This design was run with modified .lib files in place of the original ASAP7 PDK's. Gate delays, capacitances and power were changed (see the excerpt below), so these are not the results of the original ASAP7. The PDK's .lef, .gds and wire RC files are unchanged.

==> config.mk <==
export PLATFORM = asap7
export DESIGN_NAME = alu_ctrl_fsm
export DESIGN_NICKNAME = d
export VERILOG_FILES = /design/src/rtl/alu_ctrl_fsm.sv
export SDC_FILE = /design/constraint.sdc
export NUM_CORES = 1
export LEC_CHECK = 0
export ABC_AREA = 1
export BUFFER_PORTS_ARGS = -buffer_cell BUFx2_ASAP7_75t_R
export CAP_MARGIN = 15
export CORE_MARGIN = 2
export CORE_UTILIZATION = 35
export CORNER = TC
export DETAILED_ROUTE_END_ITERATION = 12
export RECOVER_POWER = 25
export SYNTH_ARGS = -nofsm -noshare
export SYNTH_HDL_FRONTEND = slang
export SYNTH_SLANG_ARGS = --single-unit
export TC_NLDM_LIB_FILES = /design/modified/asap7sc7p5t_AO_RVT_TT_nldm_211120.lib /design/modified/asap7sc7p5t_INVBUF_RVT_TT_nldm_220122.lib /design/modified/asap7sc7p5t_OA_RVT_TT_nldm_211120.lib /design/modified/asap7sc7p5t_SIMPLE_RVT_TT_nldm_211120.lib /design/modified/asap7sc7p5t_SEQ_RVT_TT_nldm_220123.lib
==> constraint.sdc <==
# times in ps, capacitances in fF
create_clock -name clk -period 370 [get_ports clk]
set_clock_uncertainty 5 [all_clocks]
set_input_delay 18.5 -clock clk [delete_from_list [all_inputs] [get_ports clk]]
set_output_delay 18.5 -clock clk [all_outputs]
set_load 0.5 [all_outputs]
==> src/rtl/alu_ctrl_fsm.sv <==
// -----------------------------------------------------------------------------
// alu_ctrl_fsm
// Multi-cycle control unit for the 16-bit RISC core. Each instruction walks
// through FETCH -> DECODE -> EXEC -> MEM -> WB (skipping what it does not need).
// The datapath owns the PC, register file and ALU; this block only steers them.
//
// Ports:
//   clk, rst                 clock, synchronous active-high reset
//   instr_req / instr_valid  instruction fetch handshake, instr is the fetched word
//   ir                       registered instruction register
//   pc_inc, pc_branch        one-cycle PC update pulses (fetch / taken branch)
//   alu_ctrl, alu_src_imm    ALU operation and B-operand select
//   alu_zero                 ALU zero flag (branch compare result)
//   mem_req/mem_we/mem_ready data memory handshake
//   reg_we, wb_sel           register writeback enable and source (0 ALU, 1 mem)
//   illegal                  one-cycle pulse while decoding an undefined opcode
//   bus_error                sticky handshake-timeout flag
//   halted                   high while parked in HALT
// -----------------------------------------------------------------------------
module alu_ctrl_fsm #(
   parameter int MAX_WAIT = 255,
   parameter int WAIT_W   = 8
) (
   input  logic        clk,
   input  logic        rst,
   output logic        instr_req,
   input  logic        instr_valid,
   input  logic [15:0] instr,
   output logic [15:0] ir,
   output logic        pc_inc,
   output logic        pc_branch,
   output logic [2:0]  alu_ctrl,
   output logic        alu_src_imm,
   input  logic        alu_zero,
   output logic        mem_req,
   output logic        mem_we,
   input  logic        mem_ready,
   output logic        reg_we,
   output logic        wb_sel,
   output logic        illegal,
   output logic        bus_error,
   output logic        halted
);

   typedef enum logic [2:0] {
      S_FETCH  = 3'd0,
      S_DECODE = 3'd1,
      S_EXEC   = 3'd2,
      S_MEM    = 3'd3,
      S_WB     = 3'd4,
      S_HALT   = 3'd5
   } state_t;

   localparam logic [3:0] OP_NOP  = 4'h0;
   localparam logic [3:0] OP_MUL  = 4'h1;
   localparam logic [3:0] OP_SHL  = 4'h2;
   localparam logic [3:0] OP_XOR  = 4'h3;
   localparam logic [3:0] OP_ADD  = 4'h4;
   localparam logic [3:0] OP_ADDI = 4'h5;
   localparam logic [3:0] OP_LW   = 4'h6;
   localparam logic [3:0] OP_SW   = 4'h7;
   localparam logic [3:0] OP_BEQ  = 4'h8;
   localparam logic [3:0] OP_HALT = 4'hF;

   localparam logic [2:0] ALU_MUL = 3'b001;
   localparam logic [2:0] ALU_SHL = 3'b010;
   localparam logic [2:0] ALU_XOR = 3'b011;
   localparam logic [2:0] ALU_ADD = 3'b100;

   // The counter starts at 0 on state entry, so the last allowed waiting cycle
   // is the one where it holds MAX_WAIT-1 (MAX_WAIT waiting cycles in total).
   localparam logic [WAIT_W-1:0] WAIT_LAST = WAIT_W'(MAX_WAIT - 1);

   // All level outputs that depend only on (state, opcode), kept in one register.
   typedef struct packed {
      logic       instr_req;
      logic [2:0] alu_ctrl;
      logic       alu_src_imm;
      logic       mem_req;
      logic       mem_we;
      logic       reg_we;
      logic       wb_sel;
      logic       halted;
   } ctrl_t;

   state_t            state_r;
   logic [15:0]       ir_r;
   logic [WAIT_W-1:0] wait_cnt_r;
   ctrl_t             ctrl_r;
   logic              illegal_r;
   logic              bus_error_r;
   logic [3:0]        op_s;

   assign op_s = ir_r[15:12];

   function automatic logic is_illegal(input logic [3:0] op);
      return (op >= 4'h9) && (op <= 4'hE);
   endfunction

   // {alu_ctrl, alu_src_imm} used in EXEC and held through WB.
   function automatic logic [3:0] exec_alu(input logic [3:0] op);
      logic [3:0] r;
      case (op)
         OP_MUL:                r = {ALU_MUL, 1'b0};
         OP_SHL:                r = {ALU_SHL, 1'b0};
         OP_XOR:                r = {ALU_XOR, 1'b0};
         OP_ADD:                r = {ALU_ADD, 1'b0};
         OP_ADDI, OP_LW, OP_SW: r = {ALU_ADD, 1'b1};
         OP_BEQ:                r = {ALU_XOR, 1'b0};
         default:               r = {ALU_ADD, 1'b0};
      endcase
      return r;
   endfunction

   // Output values to present while sitting in state s with opcode op.
   function automatic ctrl_t ctrl_for(input state_t s, input logic [3:0] op);
      ctrl_t c;
      c          = '0;
      c.alu_ctrl = ALU_ADD;
      case (s)
         S_FETCH:  c.instr_req = 1'b1;
         S_DECODE: c.instr_req = 1'b0;
         S_EXEC:   {c.alu_ctrl, c.alu_src_imm} = exec_alu(op);
         S_MEM: begin
            // Address operands stay on the ALU for the whole access.
            c.mem_req     = 1'b1;
            c.mem_we      = (op == OP_SW);
            c.alu_src_imm = 1'b1;
         end
         S_WB: begin
            c.reg_we = 1'b1;
            c.wb_sel = (op == OP_LW);
            {c.alu_ctrl, c.alu_src_imm} = exec_alu(op);
         end
         S_HALT:   c.halted = 1'b1;
         default:  c.instr_req = 1'b0;
      endcase
      return c;
   endfunction

   // Control FSM: state, instruction register, wait counter and registered outputs.
   always_ff @(posedge clk) begin
      if (rst) begin
         state_r     <= S_FETCH;
         ir_r        <= 16'h0000;
         wait_cnt_r  <= '0;
         bus_error_r <= 1'b0;
         illegal_r   <= 1'b0;
         ctrl_r      <= ctrl_for(S_FETCH, OP_NOP);
      end else begin
         // Pulses and the counter drop back unless a branch below keeps them.
         illegal_r  <= 1'b0;
         wait_cnt_r <= '0;
         case (state_r)
            S_FETCH: begin
               if (instr_valid) begin
                  ir_r      <= instr;
                  illegal_r <= is_illegal(instr[15:12]);
                  state_r   <= S_DECODE;
                  ctrl_r    <= ctrl_for(S_DECODE, instr[15:12]);
               end else if (wait_cnt_r == WAIT_LAST) begin
                  bus_error_r <= 1'b1;
                  state_r     <= S_HALT;
                  ctrl_r      <= ctrl_for(S_HALT, op_s);
               end else begin
                  wait_cnt_r <= wait_cnt_r + WAIT_W'(1);
               end
            end
            S_DECODE: begin
               case (op_s)
                  OP_NOP: begin
                     state_r <= S_FETCH;
                     ctrl_r  <= ctrl_for(S_FETCH, op_s);
                  end
                  OP_HALT: begin
                     state_r <= S_HALT;
                     ctrl_r  <= ctrl_for(S_HALT, op_s);
                  end
                  OP_MUL, OP_SHL, OP_XOR, OP_ADD, OP_ADDI, OP_LW, OP_SW, OP_BEQ: begin
                     state_r <= S_EXEC;
                     ctrl_r  <= ctrl_for(S_EXEC, op_s);
                  end
                  default: begin
                     // Undefined opcode: pulse already raised on DECODE entry.
                     state_r <= S_FETCH;
                     ctrl_r  <= ctrl_for(S_FETCH, op_s);
                  end
               endcase
            end
            S_EXEC: begin
               case (op_s)
                  OP_LW, OP_SW: begin
                     state_r <= S_MEM;
                     ctrl_r  <= ctrl_for(S_MEM, op_s);
                  end
                  OP_BEQ: begin
                     state_r <= S_FETCH;
                     ctrl_r  <= ctrl_for(S_FETCH, op_s);
                  end
                  default: begin
                     state_r <= S_WB;
                     ctrl_r  <= ctrl_for(S_WB, op_s);
                  end
               endcase
            end
            S_MEM: begin
               // Completion is checked before the timeout so a late ready still wins.
               if (mem_ready) begin
                  if (op_s == OP_LW) begin
                     state_r <= S_WB;
                     ctrl_r  <= ctrl_for(S_WB, op_s);
                  end else begin
                     state_r <= S_FETCH;
                     ctrl_r  <= ctrl_for(S_FETCH, op_s);
                  end
               end else if (wait_cnt_r == WAIT_LAST) begin
                  bus_error_r <= 1'b1;
                  state_r     <= S_HALT;
                  ctrl_r      <= ctrl_for(S_HALT, op_s);
               end else begin
                  wait_cnt_r <= wait_cnt_r + WAIT_W'(1);
               end
            end
            S_WB: begin
               state_r <= S_FETCH;
               ctrl_r  <= ctrl_for(S_FETCH, op_s);
            end
            S_HALT: begin
               state_r <= S_HALT;
               ctrl_r  <= ctrl_for(S_HALT, op_s);
            end
            default: begin
               state_r <= S_FETCH;
               ctrl_r  <= ctrl_for(S_FETCH, op_s);
            end
         endcase
      end
   end

   // PC pulses must coincide with the handshake / compare cycle itself, so they
   // are decoded from the registered state and the qualifying input.
   assign pc_inc    = !rst && (state_r == S_FETCH) && instr_valid;
   assign pc_branch = !rst && (state_r == S_EXEC) && (op_s == OP_BEQ) && alu_zero;

   assign instr_req   = ctrl_r.instr_req;
   assign alu_ctrl    = ctrl_r.alu_ctrl;
   assign alu_src_imm = ctrl_r.alu_src_imm;
   assign mem_req     = ctrl_r.mem_req;
   assign mem_we      = ctrl_r.mem_we;
   assign reg_we      = ctrl_r.reg_we;
   assign wb_sel      = ctrl_r.wb_sel;
   assign halted      = ctrl_r.halted;
   assign ir          = ir_r;
   assign illegal     = illegal_r;
   assign bus_error   = bus_error_r;

endmodule

==> asap7_excerpts/config.mk <==
# Some lines of asap7/config.mk
# The design's config.mk overrides what is set with ?=.
export DONT_USE_CELLS          = *x1p*_ASAP7* *xp*_ASAP7*
export DONT_USE_CELLS          += SDF* ICG*
export MIN_ROUTING_LAYER       ?= M2
export MIN_CLK_ROUTING_LAYER   ?= M4
export MAX_ROUTING_LAYER       ?= M7
==> asap7_excerpts/tech.lef <==
# Some lines of asap7/lef/asap7_tech_1x_201209.lef
LAYER M1
  TYPE ROUTING ;
  DIRECTION VERTICAL ;
  PITCH 0.036 ;
  WIDTH 0.018 ;
END M1
LAYER M2
  TYPE ROUTING ;
  DIRECTION HORIZONTAL ;
  WIDTH 0.018 ;
  PITCH 0.045 0.036 ;
END M2
LAYER M3
  TYPE ROUTING ;
  DIRECTION VERTICAL ;
  PITCH 0.036 ;
  WIDTH 0.018 ;
END M3
LAYER M4
  TYPE ROUTING ;
  DIRECTION HORIZONTAL ;
  PITCH 0.048 ;
  WIDTH 0.024 ;
END M4
LAYER M5
  TYPE ROUTING ;
  DIRECTION VERTICAL ;
  PITCH 0.048 ;
  WIDTH 0.024 ;
END M5
LAYER M6
  TYPE ROUTING ;
  DIRECTION HORIZONTAL ;
  PITCH 0.064 ;
  WIDTH 0.032 ;
END M6
LAYER M7
  TYPE ROUTING ;
  DIRECTION VERTICAL ;
  PITCH 0.064 ;
  WIDTH 0.032 ;
  TYPE ROUTING ;
  DIRECTION VERTICAL ;
END M7
# Some lines of asap7/lef/asap7sc7p5t_28_R_1x_220121a.lef
SITE asap7sc7p5t
  CLASS CORE ;
  SIZE 0.054 BY 0.270 ;
END asap7sc7p5t
==> asap7_excerpts/setRC.tcl <==
# Some lines of asap7/setRC.tcl
# Resistance in kohm and capacitance in fF, per um of wire. Final timing uses extracted values instead.
set_layer_rc -layer M2 -resistance 4.62311E-02 -capacitance 1.84542E-01
set_layer_rc -layer M3 -resistance 3.63251E-02 -capacitance 1.53955E-01
set_layer_rc -layer M4 -resistance 2.03083E-02 -capacitance 1.89434E-01
set_layer_rc -layer M5 -resistance 1.93005E-02 -capacitance 1.71593E-01
set_layer_rc -layer M6 -resistance 1.18619E-02 -capacitance 1.76146E-01
set_layer_rc -layer M7 -resistance 1.25311E-02 -capacitance 1.47030E-01
set_wire_rc -signal -resistance 3.23151E-02 -capacitance 1.73323E-01
set_wire_rc -clock -resistance 5.13971E-02 -capacitance 1.44549E-01
==> asap7_excerpts/modified/cells.lib <==
/* modified .lib: these are not the original PDK's values */
/* Excerpt of the modified library that the flow read. It holds, for a selection of cell families,
   the type with the most total area after synthesis of run 1. It also covers part of the worst
   setup path after layout of run 1. Some of that path's arcs have their delay table, with only the
   index points near the path's slews and loads. Further tables are examples, with their first few
   index points only. Units and nominal conditions, the same in each file, are given once. Other
   cells, attributes and tables are omitted. */
/* /design/modified/asap7sc7p5t_AO_RVT_TT_nldm_211120.lib (modified) */
library (asap7sc7p5t_AO_RVT_TT_nldm_211120) {
  delay_model : table_lookup;
  capacitive_load_unit (1,ff);
  leakage_power_unit : "1pW";
  time_unit : "1ps";
  voltage_unit : "1V";
  nom_voltage : 0.7;
  lu_table_template (delay_template_7x7_x1) {
    variable_1 : input_net_transition;
    variable_2 : total_output_net_capacitance;
  }
  cell (AOI21x1_ASAP7_75t_R) {
    area : 0.11664;
    leakage_power () {
      value : 85.0625;
    }
    pin (Y) {
      direction : output;
      function : "(!A1 * !B) + (!A2 * !B)";
      max_capacitance : 23.04;
      timing () {
        related_pin : "A1";
        timing_sense : negative_unate;
        timing_type : combinational;
        cell_rise (delay_template_7x7_x1) {
          index_1 ("5, 10, 20");
          index_2 ("0.36, 0.72");
          values ( \
            "6.25023, 7.4191", \
            "7.20427, 8.36205", \
            "8.62775, 10.0215" \
          );
        }
      }
    }
    pin (A1) {
      direction : input;
      capacitance : 0.734263;
    }
    pin (A2) {
      direction : input;
      capacitance : 0.635771;
    }
    pin (B) {
      direction : input;
      capacitance : 0.748684;
    }
  }
}
/* /design/modified/asap7sc7p5t_INVBUF_RVT_TT_nldm_220122.lib (modified) */
library (asap7sc7p5t_INVBUF_RVT_TT_nldm_211120) {
  lu_table_template (delay_template_7x7_x1) {
    variable_1 : input_net_transition;
    variable_2 : total_output_net_capacitance;
  }
  cell (BUFx2_ASAP7_75t_R) {
    area : 0.0729;
    pin (Y) {
      direction : output;
      function : "A";
      max_capacitance : 92.16;
      timing () {
        related_pin : "A";
        timing_sense : positive_unate;
        timing_type : combinational;
        cell_rise (delay_template_7x7_x1) {
          index_1 ("20, 40");
          index_2 ("1.44, 2.88");
          values ( \
            "21.5415, 24.7495", \
            "26.8002, 30.1088" \
          );
        }
      }
    }
    pin (A) {
      direction : input;
      capacitance : 0.373995;
    }
  }
  cell (BUFx6f_ASAP7_75t_R) {
    area : 0.1458;
    leakage_power () {
      value : 171.894;
    }
    pin (Y) {
      direction : output;
      function : "A";
      max_capacitance : 184.32;
    }
    pin (A) {
      direction : input;
      capacitance : 0.842009;
    }
  }
  cell (INVx1_ASAP7_75t_R) {
    area : 0.04374;
    leakage_power () {
      value : 34.788;
    }
    pin (Y) {
      direction : output;
      function : "!A";
      max_capacitance : 46.08;
      timing () {
        related_pin : "A";
        timing_sense : negative_unate;
        timing_type : combinational;
        cell_rise (delay_template_7x7_x1) {
          index_1 ("5, 10");
          index_2 ("0.72, 1.44");
          values ( \
            "6.00922, 8.56189", \
            "7.56844, 10.1058" \
          );
        }
      }
    }
    pin (A) {
      direction : input;
      capacitance : 0.495942;
    }
  }
}
/* /design/modified/asap7sc7p5t_OA_RVT_TT_nldm_211120.lib (modified) */
library (asap7sc7p5t_OA_RVT_TT_nldm_211120) {
  lu_table_template (delay_template_7x7_x1) {
    variable_1 : input_net_transition;
    variable_2 : total_output_net_capacitance;
  }
  power_lut_template (power_template_7x7_x1) {
    variable_1 : input_transition_time;
    variable_2 : total_output_net_capacitance;
  }
  cell (OAI21x1_ASAP7_75t_R) {
    area : 0.11664;
    leakage_power () {
      value : 67.2408;
    }
    pin (Y) {
      direction : output;
      function : "(!A1 * !A2) + (!B)";
      max_capacitance : 46.08;
      timing () {
        related_pin : "A1";
        timing_sense : negative_unate;
        timing_type : combinational;
        cell_rise (delay_template_7x7_x1) {
          index_1 ("5, 10, 20");
          index_2 ("0.72, 1.44");
          values ( \
            "5.88901, 7.5134", \
            "6.7537, 8.39439", \
            "8.54726, 10.2731" \
          );
        }
      }
      internal_power () {
        related_pin : "B";
        when : "(!A1 * A2)";
        rise_power (power_template_7x7_x1) {
          index_1 ("5, 10");
          index_2 ("0.72, 1.44");
          values ( \
            "0.452221, 0.457078", \
            "0.439049, 0.447846" \
          );
        }
      }
    }
    pin (A1) {
      direction : input;
      capacitance : 1.10128;
    }
    pin (A2) {
      direction : input;
      capacitance : 0.942972;
    }
    pin (B) {
      direction : input;
      capacitance : 1.23818;
    }
  }
}
/* /design/modified/asap7sc7p5t_SIMPLE_RVT_TT_nldm_211120.lib (modified) */
library (asap7sc7p5t_SIMPLE_RVT_TT_nldm_211120) {
  lu_table_template (delay_template_7x7_x1) {
    variable_1 : input_net_transition;
    variable_2 : total_output_net_capacitance;
  }
  power_lut_template (power_template_7x7_x1) {
    variable_1 : input_transition_time;
    variable_2 : total_output_net_capacitance;
  }
  cell (AND3x1_ASAP7_75t_R) {
    area : 0.08748;
    leakage_power () {
      value : 71.5396;
    }
    pin (Y) {
      direction : output;
      function : "(A * B * C)";
      max_capacitance : 46.08;
    }
    pin (A) {
      direction : input;
      capacitance : 0.412828;
    }
    pin (B) {
      direction : input;
      capacitance : 0.387111;
    }
    pin (C) {
      direction : input;
      capacitance : 0.386603;
    }
  }
  cell (AND3x2_ASAP7_75t_R) {
    area : 0.10206;
    pin (Y) {
      direction : output;
      function : "(A * B * C)";
      max_capacitance : 92.16;
      timing () {
        related_pin : "A";
        timing_sense : positive_unate;
        timing_type : combinational;
        cell_rise (delay_template_7x7_x1) {
          index_1 ("10, 20, 40");
          index_2 ("5.76, 11.52, 23.04");
          values ( \
            "21.3899, 27.9847, 40.5629", \
            "22.8384, 29.4986, 42.0568", \
            "25.9248, 32.5897, 45.1469" \
          );
        }
      }
      timing () {
        related_pin : "B";
        timing_sense : positive_unate;
        timing_type : combinational;
        cell_rise (delay_template_7x7_x1) {
          index_1 ("20, 40, 80");
          index_2 ("5.76, 11.52");
          values ( \
            "23.0089, 29.669", \
            "25.3995, 32.0356", \
            "29.3277, 36.1281" \
          );
        }
      }
    }
    pin (A) {
      direction : input;
      capacitance : 0.413321;
    }
    pin (B) {
      direction : input;
      capacitance : 0.385563;
    }
    pin (C) {
      direction : input;
      capacitance : 0.40888;
    }
  }
  cell (NAND3x1_ASAP7_75t_R) {
    area : 0.16038;
    leakage_power () {
      value : 44.4547;
    }
    pin (Y) {
      direction : output;
      function : "(!A) + (!B) + (!C)";
      max_capacitance : 46.08;
      timing () {
        related_pin : "A";
        timing_sense : negative_unate;
        timing_type : combinational;
        cell_rise (delay_template_7x7_x1) {
          index_1 ("5, 10");
          index_2 ("0.72, 1.44, 2.88");
          values ( \
            "5.54021, 7.35984, 10.7532", \
            "6.47423, 8.30427, 11.7068" \
          );
        }
      }
      internal_power () {
        related_pin : "C";
        rise_power (power_template_7x7_x1) {
          index_1 ("5, 10, 20");
          index_2 ("0.72, 1.44");
          values ( \
            "0.407982, 0.407942", \
            "0.400265, 0.402189", \
            "0.395948, 0.394037" \
          );
        }
      }
    }
    pin (A) {
      direction : input;
      capacitance : 1.15129;
    }
    pin (B) {
      direction : input;
      capacitance : 1.12169;
    }
    pin (C) {
      direction : input;
      capacitance : 1.07512;
    }
  }
  cell (NOR2x1_ASAP7_75t_R) {
    area : 0.08748;
    leakage_power () {
      value : 42.6727;
    }
    pin (Y) {
      direction : output;
      function : "(!A * !B)";
      max_capacitance : 46.08;
      timing () {
        related_pin : "A";
        timing_sense : negative_unate;
        timing_type : combinational;
        cell_rise (delay_template_7x7_x1) {
          index_1 ("5, 10");
          index_2 ("0.72, 1.44, 2.88");
          values ( \
            "7.69181, 10.017, 14.5977", \
            "8.93795, 11.2815, 15.886" \
          );
        }
      }
    }
    pin (A) {
      direction : input;
      capacitance : 0.791074;
    }
    pin (B) {
      direction : input;
      capacitance : 0.803572;
    }
  }
  cell (OR2x2_ASAP7_75t_R) {
    area : 0.08748;
    leakage_power () {
      value : 54.067;
    }
    pin (Y) {
      direction : output;
      function : "(A) + (B)";
      max_capacitance : 92.16;
      timing () {
        related_pin : "A";
        timing_sense : positive_unate;
        timing_type : combinational;
        cell_rise (delay_template_7x7_x1) {
          index_1 ("5, 10");
          index_2 ("1.44, 2.88, 5.76");
          values ( \
            "11.7748, 13.9218, 17.7626", \
            "12.8975, 15.0547, 18.8972" \
          );
        }
      }
    }
    pin (A) {
      direction : input;
      capacitance : 0.50165;
    }
    pin (B) {
      direction : input;
      capacitance : 0.515556;
    }
  }
  cell (XOR2x2_ASAP7_75t_R) {
    area : 0.16038;
    leakage_power () {
      value : 114.862;
    }
    pin (Y) {
      direction : output;
      function : "(A * !B) + (!A * B)";
      max_capacitance : 92.16;
      timing () {
        related_pin : "A";
        timing_sense : positive_unate;
        timing_type : combinational;
        when : "!B";
        cell_rise (delay_template_7x7_x1) {
          index_1 ("5, 10, 20");
          index_2 ("1.44, 2.88, 5.76");
          values ( \
            "19.4857, 22.7904, 28.4541", \
            "20.5062, 23.8086, 29.4722", \
            "22.3982, 25.6853, 31.3291" \
          );
        }
      }
    }
    pin (A) {
      direction : input;
      capacitance : 0.755086;
    }
    pin (B) {
      direction : input;
      capacitance : 0.797065;
    }
  }
}
/* /design/modified/asap7sc7p5t_SEQ_RVT_TT_nldm_220123.lib (modified) */
library (asap7sc7p5t_SEQ_RVT_TT_nldm_220123) {
  lu_table_template (delay_template_7x7) {
    variable_1 : input_net_transition;
    variable_2 : total_output_net_capacitance;
  }
  power_lut_template (passive_power_template_7x1) {
    variable_1 : input_transition_time;
  }
  cell (DFFHQNx1_ASAP7_75t_R) {
    area : 0.2916;
    leakage_power () {
      value : 103.382;
    }
    pin (QN) {
      direction : output;
      function : "IQN";
      max_capacitance : 46.08;
      timing () {
        related_pin : "CLK";
        timing_sense : non_unate;
        timing_type : rising_edge;
        cell_rise (delay_template_7x7) {
          index_1 ("10, 20, 40, 80");
          index_2 ("5.76, 11.52");
          values ( \
            "44.8402, 59.021", \
            "46.7961, 60.9768", \
            "50.0387, 64.2276", \
            "54.5011, 68.6868" \
          );
        }
      }
    }
    pin (CLK) {
      direction : input;
      capacitance : 0.474736;
      internal_power () {
        when : "(!D * !QN)";
        fall_power (passive_power_template_7x1) {
          index_1 ("5, 10");
          values ( \
            "0.447593, 0.444916" \
          );
        }
      }
    }
    pin (D) {
      direction : input;
      capacitance : 0.558822;
    }
    ff (IQN,IQNN) {
      clocked_on : "CLK";
      next_state : "!D";
    }
  }
}
(results with the modified .lib)
The excerpt's cells in the synthesized netlist of run 1 --
Instances and area:
- DFFHQNx1 | count 43, total area 12.539 um^2
- OAI21x1 | count 28, total area 3.266 um^2
- NAND3x1 | count 20, total area 3.208 um^2
- INVx1 | count 51, total area 2.231 um^2
- BUFx6f | count 15, total area 2.187 um^2
- AOI21x1 | count 18, total area 2.100 um^2
- NOR2x1 | count 14, total area 1.225 um^2
- AND3x1 | count 12, total area 1.050 um^2
- BUFx2 | count 12, total area 0.875 um^2
- XOR2x2 | count 5, total area 0.802 um^2
- OR2x2 | count 3, total area 0.262 um^2
- AND3x2 | count 2, total area 0.204 um^2
- other types (17) | count 83, total area 8.238 um^2
- all cells | count 306, total area 38.185 um^2

Slew, load and delay along the final worst setup path of run 1 --
With extracted wires. A load is pins plus wire; the timer also models wire resistance, so a delay can differ from the table's value at that load.
Start of the path: kind register to output, launch clock arrival 49.4 ps
Arcs:
- DFFHQNx1 | arc CLK to QN, transitions rise to rise, input wire delay 0.0 ps, input transition 35.9 ps, fanout 9, load 6.19 fF, arc delay 50.0 ps, arrival at the output 99.3 ps
- AND3x2 | arc B to Y, transitions rise to rise, input wire delay 1.0 ps, input transition 40.0 ps, fanout 8, load 8.95 fF, arc delay 28.2 ps, arrival at the output 128.5 ps
- AND3x2 | arc A to Y, transitions rise to rise, input wire delay 2.1 ps, input transition 27.8 ps, fanout 13, load 6.93 fF, arc delay 24.1 ps, arrival at the output 154.8 ps
- BUFx2 | arc A to Y, transitions rise to rise, input wire delay 3.0 ps, input transition 24.4 ps, fanout 1, load 0.82 fF, arc delay 21.3 ps, arrival at the output 179.1 ps
At the end point: arrival 179.2 ps, data required time 346.5 ps, setup slack 167.3 ps

(results with the modified .lib)
==> flow_metrics.tcl, run 1 <==
set metrics [dict create \
    nFillCells 550 \
    route.antenna.remaining_nets 0 \
    seqPwrFrac_pct 45.6 \
    yosysSeqAreaShare_pct 32.8 \
    cp.arrival_ps 179 \
    cts.sinks 43 \
    slowest_stage "DFFHQNx1" \
    overflow 0 \
    rsz0062_at_grt "false" \
    antennaDiodeCount 0 \
    critPathBufInv 1 \
    h-tree-depth 2 \
    cts_made_buffers 5 \
    clkLatencyLatePin_ps 51 \
    drive_gt1_share_pct 37.7 \
    p_leak_nw 18.1 \
    grt_pass1_vias 2418 \
    clk_pin_slew_ps 36 \
    start_kind "flip-flop" \
    vias 2502 \
    drc 0 \
    grt_use_total_pct 4.22 \
    cts_resized 0 \
    synth-seq-cells 43 \
    start_util_pct 35.9 \
    row_count 38 \
    syn_avg_cell_area_sq_um 0.125 \
    pre_cts_slack_ps 198 \
    dp.final_hpwl_um 553 \
    ys_async_sr_fraction_pct 0 \
    finalHoldViolations 0 \
    crit_path_frequent_cell "AND3x2" \
    cts-root-buf "BUFx2" \
    drtIter0Drc 90 \
    syn2layout_area_growth_pct 13.6 \
    clk_path_buf_depth 2 \
    power_switching_uw 104 \
    synth_compound_gate_area_share_pct 19.9 \
    p_comb_share_pct 34.5 \
    synthSimpleGateAreaFrac_pct 28.3 \
    worst_slew_pin_slew_ps 104 \
    yosysWarnings 1 \
    p_int_uw 176 \
    path_max_fanout 13 \
    synth_top_area_cell "DFFHQNx1" \
    final_core_util_pct 40.8 \
    design.core.area_sq_um 106 \
    synthTopCellsByArea "DFFHQNx1 33%, OAI21x1 8.6%, NAND3x1 8.4%, NAND2x1 7.8%, INVx1 5.8%" \
    clock.fmax_mhz 4930 \
    max_slew_margin_pct 67.5 \
    vias_per_cell 5.66 \
    setup_tns_ps 0 \
    switching_share_pct 37.2 \
    post_drt_wl_per_cell_um 1.60 \
    slowest_delay_ps 50 \
    setup_viol 0 \
    synthXorXnorAreaFrac_pct 2.10 \
    final_nets 387 \
    grt_pass1_wl_um 1180 \
    fin_crit_sh_pct 54.8 \
    synth_comb_area_leader "simple AND/OR/NAND/NOR gates" \
    synthCells 306 \
    synthesis.nets 327 \
    cts_tree "built" \
    status "completed" \
    syn_area_sq_um 38.2 \
    yosys.area_share.adder_pct 0 \
    crit_family "simple AND/OR/NAND/NOR gates" \
    pin_count 51 \
    cts_setup_buffers 0 \
    die-area_sq_um 209 \
    cap_violations 0 \
    grt_max_degree 16 \
    slew_viol_final 0 \
    drt_first_pass_iters 3 \
    hp-class "input pin to flip-flop" \
    ir_worst_vdd_uv 2410 \
    crit_chain "AND3x2 > AND3x2 > BUFx2" \
    die_y_um 14.4 \
    fp.dieW_um 14.4 \
    period_minus_slack_ps 203 \
    place_congestion 0.553 \
    p_per_area_nw_per_um2 6460 \
    synthFlopType "DFFHQNx1" \
    synth_cell_types 29 \
    p_clk_share_pct 20.0 \
    finalWirelength_um 705 \
    cp.required_ps 347 \
    place.port_buffers 50 \
    yosysMostFrequentCell "INVx1" \
    endpoint_kind "output pin" \
    layout_setup_ws_ps 167 \
    ys_top_cells_by_count "51 x INVx1, 43 x DFFHQNx1, 34 x NAND2x1, 28 x OAI21x1, 20 x NAND3x1" \
    critPathKind "flip-flop to output pin" \
    synth_top_area_share_pct 32.8 \
]
==> path summary, 6_finish.rpt <==
path	startpoint	endpoint	slack, ps	cells past startpoint
worst max-delay path	state_r[2]	pc_inc	167	3
worst min-delay path	rst	bus_error	3	3
worst max register to register	wait_cnt_r[6]	wait_cnt_r[1]	191	6
worst min register to register	flip-flop	alu_src_imm	28	3
==> state kept, by name, summed over array words and instances, names as in the netlist, named ones only <==
| register | cells |
|---|---|
| alu_ctrl | 3 |
| alu_src_imm | 1 |
| bus_error | 1 |
| halted | 1 |
| illegal | 1 |
| instr_req | 1 |
| ir | 16 |
| mem_req | 1 |
| mem_we | 1 |
| reg_we | 1 |
| state_r | 3 |
| wait_cnt_r | 8 |
| wb_sel | 1 |
==> what timing repair did <==
item                       4_1_cts  5_1_grt
hold endpoints to repair        24        0
setup endpoints to repair        0        0
hold buffers                    35        0
==> layer usage <==
metal / global-route usage [%] / vias to the layer above / routed length (um)
M1: - / 1065 / -
M2: 9.54 / 1301 / 297
M3: 8.09 / 96 / 326
M4: 1.34 / 40 / 42
M5: 1.64 / 0 / 39
M6: 0 / 0 / 0
M7: 0 / - / 0
==> tightest hold or removal path, cell delays in order <==
cell and delay, ps:
BUFx2 13, INVx2 21, OA21x2 15
==> stage by stage <==
step	power, mW	instance area (sq um)	hold slack [ps]	instances
floorplan	0.221	38.2	21.0	306
global route	0.294	43.4	1.43	442
CTS	0.284	43.4	1.26	442
finish	0.280	43.4	3.08	442
detailed placement	0.224	40.3	30.4	400
global placement	0.223	40.3	29.7	400
==> power by group through the flow <==
stage                     clock network, mW  logic (mW)  registers (mW)
after CTS                            0.0583      0.0974           0.128
after floorplan                           0      0.0922           0.128
after detailed placement                  0      0.0909           0.133
after global routing                 0.0618       0.103           0.129
final                                0.0560      0.0966           0.128
after global placement                    0      0.0908           0.133
==> logic make-up (layout without fill, tap and decap cells) <==
logic type      Yosys count  in the layout
flops                    43             43
buf+inv                  91            151
simple gates            104            104
compound gates           63             63
xor+xnor                  5              5
==> cells in the final DEF, fill, tap and decap left out <==
cell,count
BUFx2,90
INVx1,52
DFFHQNx1,43
NAND2x1,34
OAI21x1,28
NAND3x1,20
AOI21x1,18
NOR2x1,14
AND3x1,12
AND2x2,11
AO22x2,10
INVx2,6
XOR2x2,5
OA21x2,4
OR2x2,3
AND3x2,2
NAND2x2,2
AND4x2,2
OR3x1,2
AO22x1,2
INVx3,1
AND5x1,1
INVx5,1
AO21x1,1
OR4x1,1
INVx4,1
==> layout make-up <==
class / count / area, sq um / area share, %
Clock buffer: 5 / 0.365 / 0.840
Clock inverter: 2 / 0.131 / 0.302
Inverter: 59 / 2.76 / 6.35
Multi-Input combinational cell: 172 / 19.2 / 44.2
Sequential cell: 43 / 12.5 / 28.9
Tap cell: 76 / 2.22 / 5.11
Timing Repair Buffer: 85 / 6.20 / 14.3
(Power assumes the default switching activity.)
==> run 2: changes to the inputs <==
- clock period: 370 -> 167 ps (I/O delays scaled with it)
(results with the modified .lib)
==> run 2 against run 1 <==
Effect of this change: clock-buffer cell count unchanged; sequential share of layout area decreased by 2.8 points; highest routed layer unchanged; critical endpoint is now pc_branch; the run now ends with setup timing unresolved; total power increased by 140%; via count increased by 8.1%; die area unchanged; utilization increased by 4.5 points; final area increased by 11%; hold slack got worse by 0.91 ps; worst setup slack got worse by 170 ps; combinational power increased to 2.8 times the previous value; critical path depth increased by 1; largest cell class unchanged.
==> flow_metrics.tcl, run 2 (synthesis gave the netlist of run 1 again) <==
set metrics [dict create \
    die_y_um 14.4 \
    overflow 0 \
    cts_made_buffers 5 \
    cts-root-buf "BUFx2" \
    clkLatencyLatePin_ps 51 \
    clock.fmax_mhz 5770 \
    place_congestion 0.559 \
    finalWirelength_um 775 \
    vias 2704 \
    fin_crit_sh_pct 104 \
    antennaDiodeCount 0 \
    start_kind "flip-flop" \
    design.core.area_sq_um 106 \
    grt_use_total_pct 4.43 \
    finalHoldViolations 0 \
    final_common_cell "BUFx2" \
    p_comb_share_pct 39.6 \
    p_int_uw 436 \
    setup_tns_ps -6.17 \
    start_util_pct 35.9 \
    ir_worst_vdd_uv 4220 \
    pre_cts_slack_ps 10.8 \
    drc 0 \
    drtIter0Drc 53 \
    final_nets 423 \
    dr_wl_m4_um 45 \
    layout_setup_ws_ps -6.17 \
    fp.dieW_um 14.4 \
    row_count 38 \
    place.port_buffers 50 \
    rr_worst_depth 7 \
    final_core_util_pct 45.3 \
    largest_reg_flops 16 \
    grt_max_degree 14 \
    period_minus_slack_ps 173 \
    seqPwrFrac_pct 41.0 \
    h-tree-depth 2 \
    switching_share_pct 36.4 \
    whs_path_depth 5 \
    m2Wirelength_um 309 \
    p_clk_share_pct 19.5 \
    setup_viol 1 \
    cts.sinks 43 \
    p_leak_nw 21.4 \
    clk_path_buf_depth 2 \
    rsz0062_at_grt "true" \
    m3WireLength_um 374 \
    vias_per_cell 5.65 \
    placed_cells 406 \
    clk_pin_slew_ps 39 \
    die-area_sq_um 209 \
    instances_no_fill 479 \
    p_per_area_nw_per_um2 14200 \
    drive_gt1_share_pct 44.9 \
    grt_pass1_vias 2535 \
    power_switching_uw 250 \
    dp.final_hpwl_um 573 \
    max_slew_margin_pct 73.5 \
    pin_count 51 \
    post_drt_wl_per_cell_um 1.62 \
    route.antenna.remaining_nets 0 \
    drt_first_pass_iters 4 \
    cap_violations 0 \
    endpoint_kind "output pin" \
    violations "setup timing" \
    syn2layout_area_growth_pct 26.1 \
    cts_tree "built" \
    status "complete, but fails checks" \
    power.total_uw 685 \
    mostFrequentLayoutCells "107 x BUFx2, 50 x INVx1, 42 x DFFHQNx1, 34 x NAND2x1, 28 x OAI21x1" \
    cp.arrival_ps 160 \
    cp.required_ps 154 \
    path_max_fanout 3 \
    critPathKind "flip-flop to output pin" \
    grt_pass1_wl_um 1220 \
    hp-class "input pin to flip-flop" \
    worst_slew_pin_slew_ps 84.7 \
    slew_viol_final 0 \
]
-- run 2: cell count changes in the layout (fill, tap and decap cells not counted) --
cell | before | now
INVx1 | 52 | 50
AND3x2 | 2 | 0
AND3x4 | 0 | 3
BUFx2 | 90 | 107
DFFHQNx1 | 43 | 42
DFFHQNx2 | 0 | 1
NAND3x2 | 0 | 1
BUFx6f | 0 | 19
INVx3 | 1 | 2
INVx2 | 6 | 8
AND5x2 | 0 | 1
NAND3x1 | 20 | 19
AND5x1 | 1 | 0
AND3x1 | 12 | 11
-- run 2: power by group through the flow --
stage	Sequential (mW)	Clock (mW)	Combinational (mW)
global route	0.282	0.147	0.286
CTS	0.281	0.137	0.244
detailed placement	0.292	0	0.214
finish	0.281	0.134	0.271
floorplan	0.285	0	0.204
global placement	0.292	0	0.214
-- run 2: repair_timing --
item | CTS | global route
hold buffers | 53 | 1
gates resized for setup | 8 | 3
pin swaps | 0 | 1
setup buffers | 4 | 7
endpoints found under the hold margin | 40 | 1
endpoints found under the setup margin | 2 | 16
-- run 2: path summary, 6_finish.rpt --
path | start | to | slack [ps]
worst max-delay path | state_r[2] | pc_branch | -6
worst min-delay path | instr_valid | ir[12] | 2
worst max register to register | state_r[0] | wb_sel | 5
worst min register to register | flip-flop | alu_ctrl[0] | 25
-- run 2: cell type report --
| cell class | instances | area [sq um] |
|---|---|---|
| clock buffer | 5 | 0.365 |
| multi-input combinational | 172 | 19.8 |
| tap | 76 | 2.22 |
| fill | 547 | 58.2 |
| clock inverter | 3 | 0.219 |
| timing repair buffer | 121 | 10.2 |
| inverter | 59 | 2.77 |
| sequential | 43 | 12.6 |
-- run 2: metal layers --
layer  GRT usage, %  share of wire, %  up-vias
M7                0                 0        -
M6                0                 0        0
M5             1.87               5.9        0
M4             1.34               5.8       43
M3             8.70                48      114
M2             9.68                40     1410
M1                -                 -     1137
-- run 2: metrics by stage --
step | hold WS [ps] | cell area (sq um)
3_5_place_dp | 25.3 | 41.2
2_1_floorplan | 10.9 | 38.2
4_1_cts | 0.230 | 46.8
5_1_grt | 0.187 | 48.1
6_report | 2.17 | 48.1
3_3_place_gp | 25.0 | 41.2
-- run 2: worst max-delay path, stage by stage (launching register included) --
cell	delay, ps
DFFHQNx2	42
BUFx6f	18
AND3x4	15
AND5x2	19
BUFx6f	14
==> run 3: changes to the inputs <==
- clock period: 167 -> 220 ps (I/O delays scaled with it)
(results with the modified .lib)
==> run 3 against run 2 <==
Effect of this change: the flow now finishes without violations; combinational power shrank 37%; worst setup slack better by 29 ps; cell count down 4.2%; critical path depth decreased by 1; via count down 4.3%; final area shrank 7.3%; largest power group unchanged.
==> flow_metrics.tcl, run 3 (synthesis gave the netlist of run 1 again) <==
set metrics [dict create \
    route.antenna.remaining_nets 0 \
    final_core_util_pct 42.0 \
    die_y_um 14.4 \
    grt_pass1_wl_um 1210 \
    endpoint_kind "output pin" \
    fin_crit_sh_pct 89.4 \
    cts-root-buf "BUFx2" \
    clk_path_buf_depth 2 \
    start_util_pct 35.9 \
    instances_no_fill 459 \
    worst_slew_pin_slew_ps 103 \
    drt_first_pass_iters 3 \
    cts.sinks 43 \
    fp.dieW_um 14.4 \
    crit_chain "AND3x2 > AND3x2 > BUFx2" \
    cp.arrival_ps 181 \
    critPathKind "flip-flop to output pin" \
    slowest_stage "DFFHQNx1" \
    place.port_buffers 50 \
    finalWirelength_um 728 \
    setup_viol 0 \
    design.core.area_sq_um 106 \
    start_kind "flip-flop" \
    setup_tns_ps 0 \
    max_slew_margin_pct 67.7 \
    p_per_area_nw_per_um2 10900 \
    grt_use_total_pct 4.31 \
    cts_setup_buffers 0 \
    placed_cells 400 \
    die-area_sq_um 209 \
    clk_pin_slew_ps 40 \
    drtIter0Drc 64 \
    pin_count 51 \
    row_count 38 \
    slew_viol_final 0 \
    h-tree-depth 2 \
    path_max_fanout 13 \
    drive_gt1_share_pct 40.5 \
    status "completed" \
    post_drt_wl_per_cell_um 1.59 \
    dp.final_hpwl_um 553 \
    vias_per_cell 5.64 \
    period_minus_slack_ps 197 \
    overflow 0 \
    mostFrequentLayoutCells "106 x BUFx2, 52 x INVx1, 43 x DFFHQNx1, 34 x NAND2x1, 28 x OAI21x1" \
    cp.required_ps 204 \
    pre_cts_slack_ps 47.3 \
    cts_tree "built" \
    crit_path_frequent_cell "AND3x2" \
    antennaDiodeCount 0 \
    finalHoldViolations 0 \
    cap_violations 0 \
    ir_worst_vdd_uv 4020 \
    cts_resized 0 \
    place_congestion 0.553 \
    p_leak_nw 18.7 \
    slowest_delay_ps 50 \
    drc 0 \
    grt_pass1_vias 2534 \
    whs_ps 1.92 \
    layout_setup_ws_ps 23.3 \
    clkLatencyLatePin_ps 51 \
    hp-class "input pin to flip-flop" \
    largest_reg_flops 16 \
    cts_made_buffers 5 \
    final_nets 403 \
    rsz0062_at_grt "false" \
    clock.fmax_mhz 5080 \
    grt_max_degree 16 \
    vias 2587 \
    final_common_cell "BUFx2" \
    syn2layout_area_growth_pct 16.9 \
]
## run 3: changes by cell type in the layout (fill, tap and decap cells not counted), sizes merged
cell	before	now
BUF	126	106
## run 3: layout make-up
cell class              count  area (sq um)
clock buffers               5         0.365
repair buffers            101          7.36
well taps                  76          2.22
clock inverters             3         0.219
multi-input cells         172          19.2
inverters                  59          2.76
flip-flops and latches     43          12.5
fillers                   536          61.7
## run 3: worst paths after layout
path,slack [ps],startpoint,depth (start not counted),endpoint
setup / recovery,23,state_r[2],3,pc_inc
hold / removal,2,mem_ready,7,alu_ctrl[2]
setup reg to reg,26,state_r[2],9,flip-flop
hold reg to reg,26,flip-flop,3,alu_src_imm
## run 3: metal layers
| metal | vias to the layer above | GRT usage (%) | wire, um |
|---|---|---|---|
| M6 | 2 | 0 | 0 |
| M4 | 38 | 1.31 | 45 |
| M3 | 108 | 8.53 | 346 |
| M5 | 2 | 1.80 | 40 |
| M1 | 1098 | - | - |
| M2 | 1339 | 9.38 | 295 |
| M7 | - | 0 | 0 |
## run 3: critical path: cells and delay by family, from the launching register on
family                 cells  cell delay, ps
and+or+nand+nor            2              53
buffers and inverters      1              21
DFF                        1              50
## run 3: what timing repair did
| item | CTS | global route |
|---|---|---|
| hold buffers | 48 | 3 |
| hold endpoints to repair | 28 | 3 |
| endpoints found under the setup margin | 0 | 0 |
## run 3: per-stage QoR
| stage | area (sq um) | total power [mW] |
|---|---|---|
| after global placement | 40.3 | 0.376 |
| after detailed placement | 40.3 | 0.376 |
| final | 44.6 | 0.485 |
| after global routing | 44.6 | 0.508 |
| after floorplan | 38.2 | 0.371 |
| after CTS | 44.4 | 0.490 |
## run 3: power breakdown
group | switching (mW) | internal [mW] | total (mW)
Sequential | 0.0135 | 0.201 | 0.215
Combinational | 0.0941 | 0.0756 | 0.170
Clock | 0.0742 | 0.0267 | 0.101
